`src/rtl/counter_seq_ctrl.sv`:
```
// Sequencing controller for the N-bit counter datapath (start/pause/terminal/stop).
// Define COUNTER_SEQ_CTRL_OVF_COUNT_EN to add the saturating reload_cnt output.
module counter_seq_ctrl #(
    parameter int WIDTH = 4,
    parameter int OVF_W = 8
) (
    input  logic             clk,
    input  logic             reset,
    input  logic             start,
    input  logic             stop,
    input  logic             pause,
    input  logic             mode_reload,
    input  logic [WIDTH-1:0] term_val,
    output logic [WIDTH-1:0] count,
    output logic             busy,
    output logic             done,
    output logic [1:0]       state_o
`ifdef COUNTER_SEQ_CTRL_OVF_COUNT_EN
    ,
    output logic [OVF_W-1:0] reload_cnt
`endif
);

    localparam logic [1:0] IDLE  = 2'd0;
    localparam logic [1:0] RUN   = 2'd1;
    localparam logic [1:0] PAUSE = 2'd2;
    localparam logic [1:0] DONE  = 2'd3;

    logic [1:0]       state_q, state_d;
    logic [WIDTH-1:0] count_q, count_d;
    logic [WIDTH-1:0] term_q, term_d;
    logic             mode_q, mode_d;
    logic             done_q, done_d;
    logic             wrap;
    logic             ev_clr;
    logic             at_term;

    assign at_term = (count_q == term_q);

    always_comb begin
        state_d = state_q;
        count_d = count_q;
        term_d  = term_q;
        mode_d  = mode_q;
        done_d  = 1'b0;
        wrap    = 1'b0;
        ev_clr  = stop;
        unique case (state_q)
            IDLE: begin
                if (start && stop) begin
                    count_d = '0;
                end else if (start) begin
                    term_d  = term_val;
                    mode_d  = mode_reload;
                    count_d = '0;
                    ev_clr  = 1'b1;
                    if (term_val == '0) begin
                        state_d = DONE;
                        done_d  = 1'b1;
                    end else begin
                        state_d = RUN;
                    end
                end
            end
            RUN: begin
                if (stop) begin
                    state_d = IDLE;
                    count_d = '0;
                end else if (pause) begin
                    state_d = PAUSE;
                end else if (at_term && !mode_q) begin
                    state_d = DONE;
                    done_d  = 1'b1;
                end else if (at_term) begin
                    // auto-reload: wrap and pulse, stay running
                    count_d = '0;
                    done_d  = 1'b1;
                    wrap    = 1'b1;
                end else begin
                    count_d = count_q + 1'b1;
                end
            end
            PAUSE: begin
                if (stop) begin
                    state_d = IDLE;
                    count_d = '0;
                end else if (!pause) begin
                    state_d = RUN;
                end
            end
            DONE: begin
                state_d = IDLE;
                if (stop) begin
                    count_d = '0;
                end
            end
        endcase
    end

    always_ff @(posedge clk or posedge reset) begin
        if (reset) begin
            state_q <= IDLE;
            count_q <= '0;
            term_q  <= '0;
            mode_q  <= 1'b0;
            done_q  <= 1'b0;
        end else begin
            state_q <= state_d;
            count_q <= count_d;
            term_q  <= term_d;
            mode_q  <= mode_d;
            done_q  <= done_d;
        end
    end

    assign count   = count_q;
    assign done    = done_q;
    assign state_o = state_q;
    assign busy    = (state_q != IDLE);

`ifdef COUNTER_SEQ_CTRL_OVF_COUNT_EN
    logic [OVF_W-1:0] rl_q;

    always_ff @(posedge clk or posedge reset) begin
        if (reset) begin
            rl_q <= '0;
        end else if (ev_clr) begin
            rl_q <= '0;
        end else if (wrap && (rl_q != {OVF_W{1'b1}})) begin
            rl_q <= rl_q + 1'b1;
        end
    end

    assign reload_cnt = rl_q;
`else
    logic unused_ev;
    assign unused_ev = wrap ^ ev_clr;
`endif

endmodule
```
`config.mk`:
```
export PLATFORM = asap7
export DESIGN_NAME = counter_seq_ctrl
export DESIGN_NICKNAME = d
export VERILOG_FILES = /design/src/rtl/counter_seq_ctrl.sv
export SDC_FILE = /design/constraint.sdc
export NUM_CORES = 1
export LEC_CHECK = 0
export BUFFER_PORTS_ARGS = -buffer_cell BUFx2_ASAP7_75t_R
export CAP_MARGIN = 20
export CORE_ASPECT_RATIO = 0.75
export CORE_MARGIN = 1.2
export CORE_UTILIZATION = 50
export CORNER = BC
export CTS_CLUSTER_SIZE = 8
export DETAILED_ROUTE_END_ITERATION = 12
export GPL_TIMING_DRIVEN = 0
export HOLD_SLACK_MARGIN = 15.0
export PLACE_DENSITY = 0.78
export SLEW_MARGIN = 25
export SYNTH_ARGS = -nofsm -noshare
export SYNTH_HDL_FRONTEND = slang
export SYNTH_SLANG_ARGS = --single-unit
```
`constraint.sdc`:
```
# times in ps, capacitances in fF
create_clock -name clk -period 250 [get_ports clk]
set_clock_uncertainty 20 [all_clocks]
set_input_delay 12.5 -clock clk [delete_from_list [all_inputs] [get_ports clk]]
set_output_delay 12.5 -clock clk [all_outputs]
set_load 5 [all_outputs]
```
==> results.py, run 1 <==
metrics = {
    "timing": {
        "report.final.setup_viol": 0,
        "finalCriticalPeriod_ps": 205,
        "timing.final.crit_share_pct": 82.2,
        "timing.final.ws_setup_ps": 44.6,
        "max_freq_mhz": 4870,
        "setup_total_negative_slack_ps": 0,
        "final-max-slew-violation-count": 0,
        "worst-slew-pin-transition_ps": 43.8,
        "relSlewSlack_pct": 86.3,
        "grt_setup_unrepaired": "false",
        "timing_hold_violations_final": 0,
    },
    "finish": {
        "postLayoutCoreUtil_pct": 81.7,
        "num_antenna_cells": 0,
        "finalInstanceArea_um2": 16.7,
        "fillerInstances": 90,
        "flow.area_growth_from_synthesis_pct": 49.9,
        "design.final.nets": 158,
        "most_frequent_standard_cell_in_the_layout_excluding_fill_and_tap_cells": "BUFx2",
        "final_layout_size_suffix_gt1_share_pct": 53.7,
        "multiInputGateArea_um2": 5.58,
        "layout.cells.most_common_list": "BUFx2 (57), DFFASRHQNx1 (12), TIEHIx1 (12)",
        "sequential_cell_area_um2": 4.55,
    },
    "clocking": {
        "clock_tree_from_tritoncts": "done",
        "number_of_cts_inserted_buffers": 3,
        "cts_num_sinks": 12,
        "clkTransAtPathRegs_ps": 17,
        "cts_resized": 0,
        "worst_skew_pair.late_latency_ps": 31,
        "cts_setup_buffers": 0,
        "cts_hold_buf": 36,
        "cts-root-buf": "BUFx2",
        "clockBufferDepth": 2,
        "cts.htree.levels": 1,
    },
    "worst_hold_path": {
        "hold_class": "input port to flop",
    },
    "floorplanning": {
        "core.rowCount": 14,
        "die_y_um": 6.49,
        "starting_utilization_of_the_core_area_pct": 54.5,
        "fp.dieArea_um2": 50.9,
        "io-pin-count": 18,
        "width_of_the_die_um": 7.85,
        "core_area_um2": 20.4,
    },
    "global_routing": {
        "first_global_vias": 990,
        "gr-usage-m3_pct": 15.5,
        "m2_usage_pct": 12.0,
        "use_m4_pct": 3.08,
        "grt_pass1_wl_um": 430,
        "gr-total-overflow": 0,
        "grt-busiest-layer": "M3",
        "grt_util_all_layers_pct": 6.90,
        "grt_max_degree": 13,
    },
    "placement": {
        "dpl-instance-area_um2": 13.7,
        "buffer_ports.inserted": 17,
        "dpl.hpwl_um": 156,
        "gpl_congestion": 0.469,
        "worst_setup_slack_after_placement_ps": 47.4,
    },
    "logic_synthesis": {
        "netlist_area_um2": 11.1,
        "synthesis.instances": 79,
        "synth_comb_area_leader": "simple AND/OR/NAND/NOR gates",
        "yosys.area_share.adder_pct": 0,
        "yosys.area_share.xor_xnor_pct": 6.03,
        "synth_cell_type_count": 26,
        "post_synth.cell_area_avg_um2": 0.141,
        "async_reset_ff_share_pct": 100,
        "ys_seq_elements": 12,
        "synth-simple-area-share_pct": 23.2,
        "synth_warnings": 1,
        "yosys_most_used_dff": "DFFASRHQNx1",
        "synth-seq-area-share_pct": 40.9,
        "synth-compound-area-share_pct": 21.0,
    },
    "worst_setup_path": {
        "cp_data_arrival_time_ps": 204,
        "timing.setup.critical_path_class": "flop to flop",
        "cp_data_required_time_ps": 248,
        "critPathLaunchType": "flop",
        "ordered_list_of_cells_on_the_worst_path": "BUFx3 > NAND2x1 > OR3x1 > BUFx2 > NAND2x1 > OA21x2 > BUFx2",
        "cp_slowest_stage_delay_ps": 40,
        "worst_setup_path_end_kind": "flop",
        "cpMaxStageDelayCell": "DFFASRHQNx1",
        "worstPathMaxFanout": 10,
    },
    "pwr": {
        "power_frac_comb_pct": 47.0,
        "power.switching_fraction_pct": 36.4,
        "power_frac_seq_pct": 30.7,
        "p_clk_share_pct": 22.3,
        "vdd.ir_drop.worst_mv": 7.05,
        "static-leakage-power_nw": 8.78,
        "power_density_nw_per_um2": 16000,
        "internal_power_mw": 0.169,
        "finalPower_mw": 0.267,
        "switching_power_mw": 0.0972,
    },
    "drt": {
        "dr.first_iter.drc_count": 3,
        "finalWirelength_um": 258,
        "via_count": 966,
        "vias_per_cell": 5.52,
        "drt_first_pass_iters": 3,
        "final_antenna_net_count": 0,
        "drt_drc_violations_left": 0,
        "post_drt_wl_per_cell_um": 1.47,
    },
    "run_status": {
        "outcome": "finished clean",
    },
    "run": {
        "drv_cap": 0,
    },
}
-- power by group through the flow --
stage               sequential [mW]  combinational [mW]  clock, mW
floorplan                    0.0823              0.0879          0
global placement             0.0832               0.103          0
detailed placement           0.0833               0.104          0
CTS                          0.0818               0.123     0.0589
global route                 0.0825               0.130     0.0620
finish                       0.0819               0.125     0.0593
-- cell type report --
class | count | share of cell area [%]
multi-input combinational | 51 | 33.5
sequential | 12 | 27.3
timing repair buffer | 53 | 23.2
tap | 28 | 4.90
tie | 12 | 3.15
inverter | 11 | 2.97
buffer | 4 | 2.71
clock buffer | 4 | 2.36
-- through the flow --
stage / instances / hold WS (ps)
CTS: 175 / 15.0
finish: 175 / 15.5
global route: 175 / 15.3
detailed placement: 135 / 7.97
global placement: 135 / 7.53
floorplan: 90 / -11.9
-- worst max-delay path, delay by kind of cell (launching register included) --
family / cells / cell delay, ps
and+or+nand+nor: 3 / 54
buffers and inverters: 3 / 59
AOI/OAI and AO/OA: 1 / 18
DFF: 1 / 40
-- worst paths after layout --
kind,from,to,slack (ps),depth (start not counted)
setup reg to reg,state_o[1]$_DFFE_PP0P_,term_q[1]$_DFFE_PP0P_,45,7
min in group asynchronous,reset,state_o[0]$_DFFE_PP0P_,26,7
hold / removal,pause,state_o[0]$_DFFE_PP0P_,15,6
max in group asynchronous,reset,count[3]$_DFFE_PP0P_,171,7
hold reg to reg,count[3]$_DFFE_PP0P_,count[3]$_DFFE_PP0P_,26,1
setup / recovery,state_o[1]$_DFFE_PP0P_,term_q[1]$_DFFE_PP0P_,45,7
-- cells in the mapped netlist, types with 2 or more instances --
cell / instances / share of area [%]
DFFASRHQNx1: 12 / 41
INVx1: 10 / 3.9
OA21x2: 8 / 7.3
NAND2x1: 6 / 4.7
OR3x1: 5 / 3.9
AO21x1: 4 / 3.1
OAI21x1: 4 / 4.2
OR4x1: 4 / 3.7
AND2x2: 2 / 1.6
AND3x1: 2 / 1.6
BUFx6f: 2 / 2.6
NOR2x1: 2 / 1.6
OAI22x1: 2 / 2.6
OR2x2: 2 / 1.6
XNOR2x1: 2 / 3.1
XNOR2x2: 2 / 2.9
-- registers in the layout (all words and copies together) (netlist names) --
signal and count:
count 4, done 1, mode_q 1, state_o 2, term_q 4
-- cells by family (layout without fill, tap and decap cells) --
family	after synthesis	in the layout
other	1	12
AND/OR/NAND/NOR	26	26
AO/OA/AOI/OAI	21	21
XOR/XNOR	4	4
buffers and inverters	15	72
flip-flops	12	12
-- layer usage --
layer	part of all wire, %	wire length (µm)
M7	0	0
M6	0	0
M5	5.4	14
M4	6.6	17
M3	53	138
M2	34	88
Note: power is estimated with default switching activity, not from simulation.
==> inputs of run 2 (changes only) <==
Clock period 250 ps to 208 ps, I/O delays scaled along.
==> results.py, run 2 (synthesis results as in run 1) <==
metrics = {
    "clocking": {
        "worst_skew_pair.late_latency_ps": 31,
        "number_of_cts_inserted_buffers": 3,
        "cts.htree.levels": 1,
        "clock_tree_from_tritoncts": "done",
        "cts_num_sinks": 12,
        "clkTransAtPathRegs_ps": 18,
        "cts-root-buf": "BUFx2",
        "clockBufferDepth": 2,
    },
    "finish": {
        "design.final.nets": 160,
        "final_layout_size_suffix_gt1_share_pct": 54.4,
        "num_antenna_cells": 0,
        "finalInstanceArea_um2": 16.8,
        "flow.area_growth_from_synthesis_pct": 51.4,
        "fillerInstances": 84,
        "postLayoutCoreUtil_pct": 82.5,
        "most_frequent_standard_cell_in_the_layout_excluding_fill_and_tap_cells": "BUFx2",
        "sequential_cell_area_um2": 4.55,
        "multiInputGateArea_um2": 5.58,
        "layout.cells.most_common_list": "BUFx2 (58), DFFASRHQNx1 (12), TIEHIx1 (12)",
    },
    "worst_hold_path": {
        "hold_class": "input port to flop",
        "min_from": "stop",
        "hold-path-endpoint": "state_o[0]$_DFFE_PP0P_",
        "timing.hold.worst_path_depth": 6,
    },
    "global_routing": {
        "grt_pass1_wl_um": 420,
        "grt_util_all_layers_pct": 6.64,
        "first_global_vias": 996,
        "grt_max_degree": 13,
        "gr-total-overflow": 0,
    },
    "worst_setup_path": {
        "cp_slowest_stage_delay_ps": 44,
        "rr_endpoint": "count[1]$_DFFE_PP0P_",
        "cpMaxStageDelayCell": "DFFASRHQNx1",
        "worst_r2r_path_depth": 6,
        "reg2reg_slack_ps": 4,
        "critPathTopFamily": "compound AO/OA/AOI/OAI gates",
        "worst_setup_path_end_kind": "flop",
        "critical_r2r_launch": "count[0]$_DFFE_PP0P_",
        "timing.setup.critical_path_class": "flop to flop",
        "critPathLaunchType": "flop",
        "crit_buf_inv": 1,
        "cp_data_required_time_ps": 207,
        "ordered_list_of_cells_on_the_worst_path": "BUFx6f > XNOR2x1 > AND5x2 > AOI211x1 > OA21x2 > OAI21x1",
        "worstPathMaxFanout": 7,
        "cp_data_arrival_time_ps": 203,
    },
    "placement": {
        "gpl_congestion": 0.469,
        "buffer_ports.inserted": 17,
        "dpl-instance-area_um2": 13.7,
        "worst_setup_slack_after_placement_ps": 5.45,
        "dpl.hpwl_um": 156,
    },
    "pwr": {
        "vdd.ir_drop.worst_mv": 8.28,
        "static-leakage-power_nw": 8.98,
        "power_density_nw_per_um2": 19100,
    },
    "drt": {
        "drt_drc_violations_left": 0,
        "vias_per_cell": 5.69,
        "dr.first_iter.drc_count": 8,
        "post_drt_wl_per_cell_um": 1.44,
        "final_antenna_net_count": 0,
        "via_count": 1007,
        "drt_first_pass_iters": 2,
        "finalWirelength_um": 254,
    },
    "floorplanning": {
        "io-pin-count": 18,
        "core_area_um2": 20.4,
        "starting_utilization_of_the_core_area_pct": 54.5,
        "width_of_the_die_um": 7.85,
        "fp.dieArea_um2": 50.9,
        "core.rowCount": 14,
        "die_y_um": 6.49,
    },
    "timing": {
        "setup_total_negative_slack_ps": 0,
        "timing_hold_violations_final": 0,
        "worst-slew-pin-transition_ps": 46.4,
        "timing.final.crit_share_pct": 98.1,
        "final-max-slew-violation-count": 0,
        "max_freq_mhz": 4900,
        "relSlewSlack_pct": 85.5,
        "report.final.setup_viol": 0,
        "finalCriticalPeriod_ps": 204,
        "grt_setup_unrepaired": "false",
        "timing.final.ws_setup_ps": 4.04,
    },
    "run_status": {
        "outcome": "finished clean",
    },
    "run": {
        "drv_cap": 0,
    },
}
[run 2: what timing repair did]
item | in CTS | in global routing
endpoints found under the setup margin | 0 | 2
setup buffers | 0 | 1
hold buffers | 37 | 0
endpoints found under the hold margin | 24 | 0
gates resized for setup | 0 | 0
[run 2: final cells by class]
class,count,area share [%]
multi-input combinational,51,33.2
sequential,12,27.0
timing repair buffer,55,23.9
tap,28,4.85
tie,12,3.12
inverter,11,2.94
buffer,4,2.68
clock buffer,4,2.34
[run 2: worst min-delay path: cells and delay by family]
family / cells / cell delay (ps)
buffers and inverters: 5 / 62
and+or+nand+nor: 1 / 9
[run 2: report_power, final]
part           switching (mW)  internal (mW)  total, mW  leakage, nW
sequential             0.0126         0.0857     0.0983         1.34
clock                  0.0310         0.0409     0.0718        0.283
combinational          0.0735         0.0774      0.151         7.36
total                   0.117          0.204      0.321         8.98
[run 2: routing by layer]
layer | wire length, µm | up-vias | track usage [%] | share of wire (%)
M3 | 136 | 53 | 14.4 | 54
M4 | 21 | 17 | 3.41 | 8.3
M1 | - | 393 | - | -
M7 | 0 | - | 0 | 0
M2 | 83 | 544 | 11.7 | 33
M5 | 13 | 0 | 2.78 | 5.1
M6 | 0 | 0 | 0 | 0
[run 2: worst max path at each step]
stage,from,end,slack [ps],cells past startpoint
global placement,count[2]$_DFFE_PP0P_,count[2]$_DFFE_PP0P_,7,5
floorplan,state_o[0]$_DFFE_PP0P_,count[2]$_DFFE_PP0P_,10,5
CTS,count[2]$_DFFE_PP0P_,count[2]$_DFFE_PP0P_,4,5
finish,count[0]$_DFFE_PP0P_,count[1]$_DFFE_PP0P_,4,6
detailed placement,count[2]$_DFFE_PP0P_,count[2]$_DFFE_PP0P_,5,5
global route,count[0]$_DFFE_PP0P_,count[2]$_DFFE_PP0P_,0.6,6
[run 2: metrics by stage]
step / hold WS [ps] / power (mW) / cells
floorplan: -14.0 / 0.205 / 90
global placement: 5.43 / 0.224 / 135
detailed placement: 5.87 / 0.225 / 135
CTS: 16.4 / 0.317 / 176
global route: 16.8 / 0.329 / 177
finish: 17.4 / 0.321 / 177
==> inputs of run 3 (changes only) <==
Settings changed: PLACE_DENSITY 0.78 to 0.75.
==> results.py, run 3 (synthesis results as in run 1) <==
metrics = {
    "finish": {
        "design.final.nets": 159,
        "stdcell_count": 176,
        "multiInputGateArea_um2": 5.58,
        "num_antenna_cells": 0,
        "fillerInstances": 81,
        "final_layout_size_suffix_gt1_share_pct": 54.1,
        "sequential_cell_area_um2": 4.55,
        "most_frequent_standard_cell_in_the_layout_excluding_fill_and_tap_cells": "BUFx2",
        "layout.cells.most_common_list": "BUFx2 (57), DFFASRHQNx1 (12), TIEHIx1 (12)",
        "flow.area_growth_from_synthesis_pct": 50.7,
    },
    "run": {
        "drv_cap": 0,
    },
    "pwr": {
        "power_density_nw_per_um2": 19200,
        "vdd.ir_drop.worst_mv": 8.08,
        "finalPower_mw": 0.322,
        "static-leakage-power_nw": 8.86,
    },
    "drt": {
        "wirelength_m2_um": 90,
        "drt_first_pass_iters": 2,
        "post_drt_wl_per_cell_um": 1.59,
        "dr.first_iter.drc_count": 20,
        "drt_drc_violations_left": 0,
        "finalWirelength_um": 280,
        "wl_m4_um": 28,
        "final_antenna_net_count": 0,
        "via_count": 1015,
        "wl_m3_um": 146,
        "vias_per_cell": 5.77,
    },
    "floorplanning": {
        "core.rowCount": 14,
        "width_of_the_die_um": 7.85,
        "die_y_um": 6.49,
        "starting_utilization_of_the_core_area_pct": 54.5,
        "fp.dieArea_um2": 50.9,
        "core_area_um2": 20.4,
        "io-pin-count": 18,
    },
    "worst_setup_path": {
        "critPathLaunchType": "flop",
        "cp_data_arrival_time_ps": 204,
        "cp_slowest_stage_delay_ps": 55,
        "timing.setup.critical_path_class": "flop to flop",
        "reg2reg_slack_ps": 3,
        "worstPathMaxFanout": 4,
        "ordered_list_of_cells_on_the_worst_path": "XNOR2x2 > AND5x2 > AOI211x1 > OA21x2 > OAI21x1",
        "worst_setup_path_end_kind": "flop",
        "cpMaxStageDelayCell": "DFFASRHQNx1",
        "cp_data_required_time_ps": 207,
    },
    "clocking": {
        "clock_tree_from_tritoncts": "done",
        "worst_skew_pair.late_latency_ps": 31,
        "cts.htree.levels": 1,
        "clockBufferDepth": 2,
        "cts_setup_buffers": 0,
        "clkTransAtPathRegs_ps": 17,
        "number_of_cts_inserted_buffers": 3,
        "cts-root-buf": "BUFx2",
        "cts_num_sinks": 12,
    },
    "placement": {
        "buffer_ports.inserted": 17,
        "gpl_congestion": 0.482,
        "dpl.hpwl_um": 158,
        "placed_cells_incl_taps": 135,
    },
    "global_routing": {
        "grt_util_all_layers_pct": 7.08,
        "gr-total-overflow": 0,
        "first_global_vias": 1005,
        "grt_max_degree": 13,
        "grt_pass1_wl_um": 445,
    },
    "timing": {
        "max_freq_mhz": 4880,
        "timing.final.crit_share_pct": 98.5,
        "setup_total_negative_slack_ps": 0,
        "worst-slew-pin-transition_ps": 46.2,
        "report.final.setup_viol": 0,
        "final-max-slew-violation-count": 0,
        "timing_hold_violations_final": 0,
        "relSlewSlack_pct": 85.6,
        "finalCriticalPeriod_ps": 205,
    },
    "run_status": {
        "outcome": "finished clean",
    },
    "worst_hold_path": {
        "hold_class": "input port to flop",
    },
}
-- run 3: cell count changes in the layout (fill, tap and decap cells not counted) --
cell / change
BUFx2: -1
-- run 3: final cells by class --
type | count | share of cell area, %
plain buffers | 4 | 2.78
flip-flops and latches | 12 | 27.1
multi-input cells | 51 | 33.3
well taps | 28 | 4.87
clock buffers | 4 | 2.35
tie cells | 12 | 3.13
repair buffers | 54 | 23.5
inverters | 11 | 2.96
-- run 3: critical path, delay by kind of cell (launching register included) --
kind	cells	cell delay, ps
and+or+nand+nor	1	32
AOI/OAI and AO/OA	3	58
xor gates and xnor gates	1	27
DFF	1	55
-- run 3: report_power, final --
group | total [mW] | switching [mW] | internal (mW)
clock network | 0.0715 | 0.0306 | 0.0409
registers | 0.0989 | 0.0131 | 0.0857
logic | 0.151 | 0.0736 | 0.0776
total | 0.322 | 0.117 | 0.204
-- run 3: repair_timing --
item | in CTS | in global routing
hold buffers | 37 | 0
resized for setup | 0 | 1
endpoints found under the setup margin | 0 | 3
endpoints found under the hold margin | 24 | 0
-- run 3: metal layers --
layer / vias up / global-route usage [%] / part of all wire, %
M7: - / 0 / 0
M6: 0 / 0 / 0
M5: 0 / 2.62 / 5.4
M4: 18 / 3.08 / 10
M3: 71 / 15.4 / 52
M2: 536 / 13.3 / 32
M1: 390 / - / -
-- run 3: path summary, 6_finish.rpt --
kind | from | cells past startpoint | to
worst min-delay path | mode_reload | 6 | mode_q$_DFFE_PP0P_
worst max-delay path | count[2]$_DFFE_PP0P_ | 5 | count[1]$_DFFE_PP0P_
worst max register to register | count[2]$_DFFE_PP0P_ | 5 | count[1]$_DFFE_PP0P_
min in group asynchronous | reset | 7 | state_o[0]$_DFFE_PP0P_
max in group asynchronous | reset | 7 | count[0]$_DFFE_PP0P_
worst min register to register | count[3]$_DFFE_PP0P_ | 1 | count[3]$_DFFE_PP0P_
-- run 3: stage by stage --
| stage | util (%) | setup slack (ps) | hold WS (ps) | instance area, µm² |
|---|---|---|---|---|
| global placement | 66.9 | 7.19 | 5.32 | 13.7 |
| CTS | 82.1 | 5.47 | 16.4 | 16.8 |
| global route | 82.1 | -0.0432 | 21.3 | 16.8 |
| finish | 82.1 | 3.11 | 20.5 | 16.8 |
| floorplan | - | 9.96 | -14.0 | 11.6 |
| detailed placement | 66.9 | 7.06 | 5.26 | 13.7 |
